===== src/rtl/dma_bus_arbiter_pkg.sv =====
// Shared definitions for the OAM DMA bus arbiter.
// State encoding and default register/OAM addresses.
package dma_bus_arbiter_pkg;

   typedef enum logic [1:0] {
      IDLE  = 2'd0,
      READ  = 2'd1,
      WRITE = 2'd2
   } dmaState_t;

   localparam int          DMA_LENGTH_DEF   = 160;
   localparam logic [15:0] DMA_REG_ADDR_DEF = 16'hFF46;
   localparam logic [15:0] OAM_BASE_DEF     = 16'hFE00;

endpackage


===== src/rtl/dma_bus_arbiter.sv =====
// OAM DMA bus arbiter between CPU and MMU.
// Passes CPU traffic through when idle, owns the bus during a transfer.
module dma_bus_arbiter
   import dma_bus_arbiter_pkg::*;
#(
   parameter int          DMA_LENGTH   = DMA_LENGTH_DEF,
   parameter logic [15:0] DMA_REG_ADDR = DMA_REG_ADDR_DEF,
   parameter logic [15:0] OAM_BASE     = OAM_BASE_DEF
) (
   input  logic        iClock,
   input  logic        iReset,
   input  logic [15:0] iCpuAddr,
   input  logic [7:0]  iCpuData,
   input  logic        iCpuWe,
   output logic [7:0]  oCpuData,
   output logic        oCpuStall,
   output logic [15:0] oMmuAddr,
   output logic [7:0]  oMmuData,
   output logic        oMmuWe,
   input  logic [7:0]  iMmuData,
   output logic        oDmaBusy
);

   localparam logic [7:0] LAST_INDEX = 8'(DMA_LENGTH - 1);

   dmaState_t  state;
   logic [7:0] srcHi;
   logic [7:0] index;
   logic       trigger;
   logic       mmuWe;

   assign trigger = (state == IDLE) && iCpuWe
                 && (iCpuAddr == DMA_REG_ADDR);

   // Transfer sequencer: alternate READ/WRITE per byte, index counts bytes.
   always_ff @(posedge iClock) begin
      if (!iReset) begin
         state <= IDLE;
         srcHi <= 8'h00;
         index <= 8'h00;
      end else begin
         unique case (state)
            IDLE: begin
               if (trigger) begin
                  srcHi <= iCpuData;
                  index <= 8'h00;
                  state <= READ;
               end
            end
            READ: begin
               state <= WRITE;
            end
            WRITE: begin
               if (index == LAST_INDEX) begin
                  state <= IDLE;
               end else begin
                  index <= index + 8'd1;
                  state <= READ;
               end
            end
            default: begin
               state <= IDLE;
            end
         endcase
      end
   end

   // Bus steering: CPU pass-through when idle, DMA source/OAM otherwise.
   always_comb begin
      oMmuAddr = iCpuAddr;
      oMmuData = iCpuData;
      mmuWe    = iCpuWe;
      oCpuData = iMmuData;
      unique case (state)
         READ: begin
            oMmuAddr = {srcHi, index};
            oMmuData = 8'h00;
            mmuWe    = 1'b0;
            oCpuData = 8'h00;
         end
         WRITE: begin
            oMmuAddr = OAM_BASE + {8'h00, index};
            oMmuData = iMmuData;
            mmuWe    = 1'b1;
            oCpuData = 8'h00;
         end
         default: begin
         end
      endcase
   end

   // Reset forces the write strobe low even while the CPU drives a write.
   assign oMmuWe    = mmuWe & iReset;
   assign oDmaBusy  = (state != IDLE);
   assign oCpuStall = (state != IDLE);

endmodule


===== config.mk =====
export PLATFORM = asap7
export DESIGN_NAME = dma_bus_arbiter
export DESIGN_NICKNAME = d
export VERILOG_FILES = /design/src/rtl/dma_bus_arbiter_pkg.sv /design/src/rtl/dma_bus_arbiter.sv
export SDC_FILE = /design/constraint.sdc
export NUM_CORES = 1
export LEC_CHECK = 0
export BUFFER_PORTS_ARGS = -buffer_cell BUFx2_ASAP7_75t_R
export CAP_MARGIN = 20
export CELL_PAD_IN_SITES_DETAIL_PLACEMENT = 1
export CELL_PAD_IN_SITES_GLOBAL_PLACEMENT = 1
export CORE_MARGIN = 1
export CORE_UTILIZATION = 37
export CORNER = TC
export CTS_BUF_LIST = BUFx8_ASAP7_75t_R
export DETAILED_ROUTE_END_ITERATION = 16
export HOLD_SLACK_MARGIN = 8.0
export PLACE_DENSITY = 0.95
export SLEW_MARGIN = 15
export SYNTH_ARGS = -nofsm -noshare
export SYNTH_HDL_FRONTEND = slang
export SYNTH_SLANG_ARGS = --single-unit

===== constraint.sdc =====
# times in ps, capacitances in fF
create_clock -name iClock -period 400 [get_ports iClock]
set_clock_uncertainty 10 [all_clocks]
set_input_delay 80 -clock iClock [delete_from_list [all_inputs] [get_ports iClock]]
set_output_delay 80 -clock iClock [all_outputs]
set_load 0.5 [all_outputs]

# [Word level (Yosys, flattened, before mapping)]
# Index checks and enable logic that the tools add are counted.
[totals] register_bits=18
[op_classes] n_bitwise=1 n_addsub=2 n_eq_ne=6 n_reduce_logical=8 muxes=10
[ops] operator="case mux 16 bit (2 select lines)" n=1
[ops] operator="case mux 8 bit (2 select lines)" n=2
[ops] operator="2-to-1 mux 8 bit" n=3
[ops] operator="equality test 16 bit (second input constant)" n=1
[ops] operator="adder 10 x 9 -> 11 bit (first input constant)" n=1
[ops] operator="adder 8 x 1 -> 8 bit (second input constant)" n=1
[ops] operator="equality test 8 bit (second input constant)" n=1
[ops] operator="case mux 2 bit (3 select lines)" n=1
[ops] operator="!= test 2 bit (second input constant)" n=2
[ops] operator="nonzero test 2 bit" n=2
[ops] operator="AND reduction 3 bit" n=1
[ops] operator="equality test 2 x 1 -> 1 bit (second input constant)" n=1
[ops] operator="equality test 2 bit (second input constant)" n=1
[ops] operator="logical AND 1 bit" n=2
[ops] operator="logical NOT 2 bit" n=1
[ops] operator="2-to-1 mux 2 bit" n=1
[ops] operator="case mux 1 bit (2 select lines)" n=1
[ops] operator="AND reduction 2 bit" n=1
[ops] operator="OR reduction 2 bit" n=1
[ops] operator="AND 1 bit" n=1
[ops] operator="2-to-1 mux 1 bit" n=1

# [Logic depth before layout (Yosys ltp)]
# Gate-level depths: netlist of run 1.
[depth] ltp_word=5 ltp_mapped=7 depth_no_buf=5

# [Least setup slack after synthesis of run 1]
# No wires, ideal clock.
[synth_timing] kind="flip-flop to flip-flop" start="register index[1]" end="register index[7]" required_ps=369.9 n_path_buf=1 path_stages_with_launch=7 t_arrival_ps=274.0 setup_slack_ps=95.9 cell_sequence="DFFHQNx1 OR5x1 BUFx3 OR4x2 NAND2x2 AO221x1 OA211x2"
[synth_via] elab_chain_len=3 word_cells_on_any_way=6 cone_classes="add/sub: 1; eq/ne: 2; mux: 2; reduce/logical: 1"
[synth_lines] element="start, declared" line="dma_bus_arbiter.sv:28" rtl="logic [7:0] index;"
[synth_lines] element="start signal, assigned" line="dma_bus_arbiter.sv:57" rtl="index <= index + 8'd1;"
[synth_lines] element="adder 8 x 1 -> 8 bit or equality test 8 bit (tied branches)" line="dma_bus_arbiter.sv:57, dma_bus_arbiter.sv:54"
[synth_lines] element="2-to-1 mux 8 bit or != test 2 bit (tied branches)"
[synth_lines] element="case mux 8 bit (2 select lines) or AND reduction 3 bit (tied branches)"
# Several ways; a longest one is shown, not always the timed one. The select of a mux whose other input is x is not followed.
# A chain may end at the register's enable or synchronous reset.

# [Final worst setup path of run 1]
[layout_timing] start="register state[0]" end="output port oMmuAddr[8]"
[layout_via] elab_chain_len=2 word_cells_on_any_way=3 cone_classes="eq/ne: 2; mux: 1"
[layout_lines] element="start, declared" line="dma_bus_arbiter.sv:26" rtl="dmaState_t state;"
[layout_lines] element="start signal, assigned" line="dma_bus_arbiter.sv:38" rtl="state <= IDLE;"
[layout_lines] element="start signal, assigned" line="dma_bus_arbiter.sv:47" rtl="state <= READ;"
[layout_lines] element="start signal, assigned" line="dma_bus_arbiter.sv:51" rtl="state <= WRITE;"
[layout_lines] element="equality test 2 bit or equality test 2 x 1 -> 1 bit (tied branches)" line="dma_bus_arbiter.sv:74" rtl="unique case (state)"
[layout_lines] element="case mux 16 bit (2 select lines) (*)" line="dma_bus_arbiter.sv:74"
[layout_lines] element="end, declared" line="dma_bus_arbiter.sv:17" rtl="output logic [15:0] oMmuAddr,"
# Every way passes the cells marked *; elsewhere a longest branch is shown, timed or not.

==> results of run 1 <==
## stage by stage
step	setup slack [ps]	util (%)	hold slack, ps	std cells	power [W]
2_1_floorplan	95.90	-	64.30	195	0.00006690
3_3_place_gp	63.29	49.48	69.03	308	0.00008078
3_5_place_dp	55.93	49.48	70.46	308	0.00008108
4_1_cts	20.58	50.76	59.46	312	0.0001306
5_1_grt	8.959	50.76	59.68	312	0.0001335
6_report	17.60	50.76	59.50	312	0.0001303
## Yosys cell counts (all sizes together) (3+ instances only)
master / count
AO21: 24
AND2: 22
INV: 22
DFFHQN: 18
OA211: 17
AND3: 14
BUF: 14
NAND2: 13
NOR2: 12
AOI21: 8
OR2: 7
OA21: 4
OR4: 4
AND4: 3
XNOR2: 3
## area by class of cell
cell class,count,area [sq um],area share [%]
inverters,22,0.9623,3.465
multi-input cells,141,13.91,50.08
well taps,54,1.575,5.669
repair buffers,73,5.380,19.37
flip-flops and latches,18,5.249,18.90
clock buffers,4,0.6998,2.520
## sequential cells by signal (all words and copies together) (netlist names)
register / count
index: 8
srcHi: 8
state: 2
## layout by cell type, fill, tap and decap left out
master,synthesis,routed
AND2x2,21,21
AND2x4,1,1
AND3x1,14,14
AND4x1,3,3
AO21x1,24,24
AO221x1,2,2
AO22x1,2,2
AOI21x1,8,8
BUFx2,12,69
BUFx3,1,4
BUFx8,0,4
DFFHQNx1,18,18
INVx1,22,22
MAJx2,1,1
NAND2x1,12,12
NAND2x2,1,1
NOR2x1,12,12
OA211x2,17,17
OA21x2,4,4
OAI21x1,1,1
OR2x2,7,7
OR3x1,2,2
OR4x1,3,3
OR4x2,1,1
OR5x1,2,2
XNOR2x2,3,3
## power groups by stage
stage	Sequential (W)	Clock (W)	Combinational (W)
after floorplan	0.0000552	0	0.0000117
after global placement	0.0000552	0	0.0000256
after detailed placement	0.0000552	0	0.0000259
after CTS	0.0000536	0.0000510	0.0000260
after global routing	0.0000535	0.0000529	0.0000271
final	0.0000536	0.0000510	0.0000257
## final timing paths
path,start,end,slack [ps],depth (start not counted)
setup / recovery,state[0],oMmuAddr[8],18,4
setup reg to reg,state[0],srcHi[6],63,6
hold / removal,iCpuData[7],srcHi[7],60,2
hold reg to reg,index[1],index[1],70,2
## cell families after synthesis
kind of cell,after synthesis
adder cells (fa/ha/maj),1
XOR/XNOR,3
buffers and inverters,36
flip-flops,18
AO/OA/AOI/OAI,58
AND/OR/NAND/NOR,79
## metal layers
layer / share of wire [%] / track usage, % / routed length, um / vias to the layer above
M4: 11 / 3.124 / 61 / 31
M3: 44 / 14.71 / 247 / 123
M5: 5.4 / 2.255 / 30 / 0
M1: - / - / - / 792
M2: 39 / 16.28 / 220 / 1056
M7: 0 / 0 / 0 / -
M6: 0 / 0 / 0 / 0
==> reports/qor.csv, run 1 <==
metric,value,unit
nNetsFinal,294,
design.die.area,91.66,sq um
rows,27,
worstSetupEndpointType,primary output,
layout-drive-gt1-share,51.55,%
synth-simple-area-share,33.93,%
finalCritPeriodShare,95.60,%
powerDensity,4690,nW/um^2
status,finished clean,
cts_num_sinks,18,
hold_viol_final,0,
ys_warn_count,1,
critical_path.max_stage_delay,89,ps
antenna_left,0,
layout.filler_cells,439,
synthAdderAreaFrac,0.6181,%
critPathMaxFanout,19,
cp_slowest_cell,DFFHQNx1,
synth_comb_area_leader,simple AND/OR/NAND/NOR gates,
syn-cell-area,21.23,sq um
ir_drop,1.576,mV
synthesis.nets,230,
place_congestion,0.5095,
finalInstanceArea,27.77,sq um
chipHeight,9.574,um
overflow,0,
cts_tree,built,
grt_max_degree,26,
io_pins,70,
relSlewSlack,65.94,%
synthDistinctLibCells,26,
ys_ff_latch,18,
min_period,382.4,ps
drtIter0Drc,46,
synth_compound_area_share,28.71,%
area_growth,30.84,%
clockBufferDepth,2,
yosysTopAreaCellShare,24.73,%
synth_xor_area_share,2.266,%
wl_per_cell,1.792,um
crit_arrival,292,ps
swShare,20.59,%
drc,0,
synthTopCellsByArea,"DFFHQNx1 (25%), AO21x1 (9.9%), OA211x2 (9.3%)",
core,54.72,sq um
grt_pass1_vias,1959,
critPathRequiredTime,310,ps
syn_area_per_cell,0.1089,sq um
grt_pass1_wl,888,um
port_buffers,69,
htreeDepth,1,
comb_power_share,19.7,%
initial_core_util,38.79,%
clk_latency,44,ps
hold_class,in -> reg,
cts_made_buffers,3,
drv_cap,0,
path_class,reg -> out,
placed_area,27.08,sq um
drt_pre_antenna_iters,2,
cp_top_family,flip-flops,
ys.flop_type,DFFHQNx1,
cp_cell_sequence,"BUFx3, NOR2x1, AO22x1, BUFx2",
worstMarginPinSlew,109.0,ps
die_w,9.574,um
setup_tns,0,ps
seq_area_frac_synth,24.73,%
vias_per_cell,6.417,
via_count,2002,
setup_viol,0,
pwr-share-seq,41.1,%
leakagePower,24.41,nW
pwr-share-clk,39.2,%
synth_top_area_cell,DFFHQNx1,
cts_hold_buffers,0,
slew_viol_final,0,
drt_wl_total,559,um
cts-root-buf,BUFx8,
fmaxAchievable,2.615,GHz
track_usage,7.485,%
cts_setup_buffers,0,
synthCells,195,
place_hpwl,440.5,um
clk_pin_slew,14,ps
cts_resized,0,
async_reset_ff_share,0,%
internal-power,0.0001034,W
path_buf_inv,2,
startpoint_type,register,
p_switching,0.00002682,W
antenna_cells,0,
rsz0062_at_grt,false,
Power figures use the tool's default switching activity.
==> run 2: changes to the inputs <==
--- a/config.mk
+++ b/config.mk
@@ -16,2 +16,3 @@
 export DETAILED_ROUTE_END_ITERATION = 16
+export GPL_TIMING_DRIVEN = 0
 export HOLD_SLACK_MARGIN = 8.0
--- a/constraint.sdc
+++ b/constraint.sdc
@@ -5,2 +5,2 @@
 set_output_delay 80 -clock iClock [all_outputs]
-set_load 0.5 [all_outputs]
+set_load 5 [all_outputs]
==> run 2 against run 1 <==
  * Register-to-register slack improved by 20 ps
  * Fmax down 2.6%
  * Non-clock buffer count is 10 higher
  * Clock-buffer cell count is the same
  * Sequential power is essentially flat
  * Setup slack worse by 10 ps
  * Sequential share of layout area shrank 0.50 points
  * Core utilization rose by 1.4 points
  * Largest power group unchanged
==> reports/qor.csv, run 2 (synthesis results as in run 1) <==
metric,value,unit,change
status,finished clean,,
setup_tns,0,ps,unchanged
critPathRequiredTime,310,ps,about the same
cts_made_buffers,3,,unchanged
drt_wl_total,593,um,+6.1%
r2r_end,index[7],,
clk_latency,44,ps,about the same
io_pins,70,,unchanged
grt_pass1_wl,926,um,+4.3%
layout.cells.most_common,BUFx2,,
drc,0,,unchanged
htreeDepth,1,,unchanged
clockBufferDepth,2,,unchanged
hp-start,iCpuData[7],,
layout-drive-gt1-share,53.36,%,+1.8 points
top_regs,"index: 8 flops, srcHi: 8 flops, state: 2 flops",,
die_w,9.574,um,unchanged
relSlewSlack,73.65,%,+7.7 points
hold_class,in -> reg,,
cts_setup_buffers,0,,unchanged
whs_endpoint,srcHi[7],,
cts_hold_buffers,0,,unchanged
crit_arrival,302,ps,+10 ps
clk_pin_slew,15,ps,about the same
antenna_cells,0,,unchanged
core,54.72,sq um,unchanged
path_class,reg -> out,,
area_growth,34.41,%,
worstMarginPinSlew,84.32,ps,-24.68 ps
mostFrequentLayoutCells,"BUFx2 (81), AO21x1 (24), INVx1 (22)",,
setup_viol,0,,unchanged
antenna_left,0,,unchanged
rows,27,,unchanged
vias_per_cell,6.255,,-2.5%
track_usage,7.998,%,+0.51 points
r2r-start,index[1],,
drt_pre_antenna_iters,3,,+1
drtIter0Drc,15,,-67%
ir_drop,1.438,mV,-8.8%
min_period,392.4,ps,+10.04 ps
drv_cap,0,,unchanged
leakagePower,25.80,nW,+5.7%
hold_path_depth,2,,unchanged
port_buffers,69,,unchanged
reg2reg_depth,6,,unchanged
cts_num_sinks,18,,unchanged
wl_per_cell,1.842,um,+2.8%
fmaxAchievable,2.548,GHz,-2.6%
initial_core_util,38.79,%,unchanged
post_layout_nonfiller_instances,322,,+3.2%
place_hpwl,476,um,+8.1%
place_congestion,0.5027,,-1.3%
worstSetupEndpointType,primary output,,
rsz0062_at_grt,false,,
hold_viol_final,0,,unchanged
r2r_setup_slack,82,ps,+20 ps
design.die.area,91.66,sq um,unchanged
finalCritPeriodShare,98.11,%,+2.5 points
overflow,0,,unchanged
cts-root-buf,BUFx8,,
slew_viol_final,0,,unchanged
dp_cells,318,,+3.2%
startpoint_type,register,,
cts_resized,0,,unchanged
layout.filler_cells,440,,+0.23%
nNetsFinal,304,,+3.4%
via_count,2014,,+0.60%
fin_ws,7.562,ps,-10.04 ps
cts_tree,built,,
grt_pass1_vias,2036,,+3.9%
powerDensity,4952,nW/um^2,+5.6%
critPathMaxFanout,10,,-9
chipHeight,9.574,um,unchanged
place_ws,57.67,ps,+1.737 ps
grt_max_degree,11,,-58%
==> run 2: worst max path at each step <==
stage	startpoint	endpoint	slack, ps	cells past startpoint
finish	state[0]	oMmuAddr[8]	8	5
global route	state[0]	oMmuAddr[8]	1	5
CTS	state[0]	oMmuAddr[8]	8	5
global placement	state[0]	oMmuAddr[8]	60	5
detailed placement	state[0]	oMmuAddr[8]	58	5
floorplan	state[0]	oMmuAddr[5]	85	5
==> run 2: layer usage <==
layer	track usage (%)	routed length, um
M2	16.07	214
M3	16.67	282
M4	3.215	64
M5	2.783	32
M6	0	0
M7	0	0
==> run 2: through the flow <==
| step | total power, W | cell area (sq um) | utilization (%) | hold WS, ps |
|---|---|---|---|---|
| 6_report | 0.0001413 | 28.53 | 52.14 | 58.22 |
| 5_1_grt | 0.0001437 | 28.53 | 52.14 | 58.78 |
| 4_1_cts | 0.0001413 | 28.53 | 52.14 | 58.36 |
| 3_5_place_dp | 0.00009067 | 27.83 | 50.87 | 69.65 |
| 3_3_place_gp | 0.00009029 | 27.83 | 50.87 | 67.87 |
| 2_1_floorplan | 0.00007629 | 21.23 | - | 64.30 |
==> run 2: final cells by class <==
type / instances / area (sq um) / share of cell area (%)
Buffer: 14 / 1.108 / 3.883
Sequential cell: 18 / 5.249 / 18.40
Clock buffer: 4 / 0.6998 / 2.453
Timing Repair Buffer: 69 / 5.030 / 17.63
Tap cell: 54 / 1.575 / 5.519
Inverter: 22 / 0.9623 / 3.373
Multi-Input combinational cell: 141 / 13.91 / 48.75
==> run 2: critical path, cell delays in order (launching register included) <==
cell      delay [ps]
DFFHQNx1          61
BUFx2             39
BUFx2             39
NOR2x1            48
AO22x1            40
BUFx2             29
==> run 2: where the power goes <==
group / switching (W) / internal, W / leakage [nW] / total (W)
Sequential: 0.000000000323 / 0.0000535 / 3.93 / 0.0000535
Combinational: 0.0000189 / 0.0000164 / 20.9 / 0.0000353
Clock: 0.0000186 / 0.0000339 / 0.955 / 0.0000524
Total: 0.0000375 / 0.000104 / 25.8 / 0.000141
==> run 3: changes to the inputs <==
- CORE_MARGIN: 1 -> 1.2
==> run 3 against run 2 <==
  * Combinational power about the same
  * First-iteration DRC count increased by 93%
  * Register-to-register slack got worse by 2 ps
  * Non-clock buffer count unchanged
  * Clock power decreased by 0.8%
  * Sequential power about the same
  * Final area unchanged
  * Cell count unchanged
  * Wire length increased by 1.3%
  * Critical path depth unchanged
  * Setup slack improved by 2.5 ps
  * Die area increased by 8.5%
  * Critical endpoint is now oMmuData[7]
==> reports/qor.csv, run 3 (synthesis results as in run 1) <==
metric,value,unit,change
status,finished clean,,
startpoint_type,register,,
final_util,52.14,%,unchanged
cts-root-buf,BUFx8,,
crit_path_frequent_cell,BUFx2,,
rows,27,,unchanged
antenna_left,0,,unchanged
wl_m3,269,um,-4.6%
overflow,0,,unchanged
route.m4.wl,54,um,-16%
powerDensity,4934,nW/um^2,-0.35%
cp-startpoint,state[0],,
cp_cell_sequence,"BUFx2, XNOR2x2, BUFx2, AO22x1, BUFx2",,
p_switching,0.00003696,W,-1.3%
layout-drive-gt1-share,53.36,%,unchanged
worstMarginPinSlew,85.32,ps,+0.9999 ps
min_period,389.9,ps,-2.550 ps
fmaxAchievable,2.565,GHz,+0.65%
cts_setup_buffers,0,,unchanged
placed_area,27.83,sq um,unchanged
io_pins,70,,unchanged
track_usage,7.336,%,-0.66 points
pwr-share-clk,36.9,%,-0.2 points
fin_ws,10.11,ps,+2.550 ps
slew_viol_final,0,,unchanged
clockBufferDepth,2,,unchanged
cts_resized,0,,unchanged
grt_pass1_vias,2014,,-1.1%
r2r-start,index[1],,
pwr-share-seq,38.0,%,about the same
drt_pre_antenna_iters,3,,unchanged
vias_per_cell,6.292,,+0.60%
hold_viol_final,0,,unchanged
place_ws,59.18,ps,+1.513 ps
swShare,26.25,%,-0.27 points
m2_length,242,um,+13%
grt_max_degree,11,,unchanged
clk_latency,45,ps,about the same
area_growth,34.41,%,unchanged
path_buf_inv,3,,unchanged
design.die.area,99.48,sq um,+8.5%
initial_core_util,38.79,%,unchanged
top_regs,"index: 8 flops, srcHi: 8 flops, state: 2 flops",,
finalInstanceArea,28.53,sq um,unchanged
port_buffers,69,,unchanged
relSlewSlack,73.34,%,-0.31 points
cts_tree,built,,
hold_class,in -> reg,,
comb_power_share,25.1,%,about the same
layout.cells.most_common,BUFx2,,
finalCritPeriodShare,97.47,%,-0.64 points
drv_cap,0,,unchanged
critPathRequiredTime,310,ps,about the same
htreeDepth,1,,unchanged
setup_viol,0,,unchanged
drt_wl_total,601,um,+1.3%
wl_per_cell,1.866,um,+1.3%
internal-power,0.0001038,W,about the same
drc,0,,unchanged
clk_pin_slew,15,ps,about the same
path_class,reg -> out,,
power,0.0001408,W,-0.35%
critPathMaxFanout,10,,unchanged
via_count,2026,,+0.60%
chipHeight,9.974,um,+4.2%
nNetsFinal,304,,unchanged
place_congestion,0.5243,,+4.3%
worstSetupEndpointType,primary output,,
grt_pass1_wl,944,um,+1.9%
die_w,9.974,um,+4.2%
antenna_cells,0,,unchanged
mostFrequentLayoutCells,"BUFx2 (81), AO21x1 (24), INVx1 (22)",,
cp_top_family,buffers and inverters,,
crit_arrival,300,ps,-3 ps
place_hpwl,488.9,um,+2.7%
cts_hold_buffers,0,,unchanged
r2r_setup_slack,80,ps,-2 ps
core,54.72,sq um,unchanged
cts_made_buffers,3,,unchanged
hp-start,iCpuData[7],,
critical_path.max_stage_delay,62,ps,about the same
drtIter0Drc,29,,+14
leakagePower,25.80,nW,unchanged
cts_num_sinks,18,,unchanged
ir_drop,1.512,mV,+5.2%
rsz0062_at_grt,false,,
cp_slowest_cell,DFFHQNx1,,
setup_tns,0,ps,unchanged
==> run 3: cell counts in the layout (fill, tap and decap cells not counted) <==
No cell type changed its count.
==> run 3: layer usage <==
metal | part of all wire [%] | vias up | track usage, %
M1 | - | 812 | -
M2 | 40 | 1059 | 16.09
M3 | 45 | 121 | 14.14
M4 | 9.0 | 34 | 2.410
M5 | 6.0 | 0 | 3.055
M6 | 0 | 0 | 0
M7 | 0 | - | 0
==> run 3: power by group through the flow <==
stage	clock network (W)	logic (W)	registers (W)
after floorplan	0	0.0000211	0.0000552
after global placement	0	0.0000351	0.0000552
after detailed placement	0	0.0000355	0.0000552
after CTS	0.0000520	0.0000356	0.0000536
after global routing	0.0000542	0.0000367	0.0000534
final	0.0000520	0.0000353	0.0000535
==> run 3: worst paths after layout <==
kind,end,cells past startpoint
worst max register to register,index[7],6
worst min-delay path,srcHi[7],2
worst max-delay path,oMmuData[7],5
worst min register to register,index[1],2
==> run 3: metrics by stage <==
stage	cells	hold WS (ps)
after floorplan	195	64.30
after global placement	318	66.87
after detailed placement	318	69.74
after CTS	322	58.30
after global routing	322	58.18
final	322	58.58
==> run 3: layout make-up <==
type / count / area, sq um
buffer: 14 / 1.108
sequential: 18 / 5.249
clock buffer: 4 / 0.6998
inverter: 22 / 0.9623
timing repair buffer: 69 / 5.030
multi-input combinational: 141 / 13.91
tap: 54 / 1.575
fill: 431 / 26.19
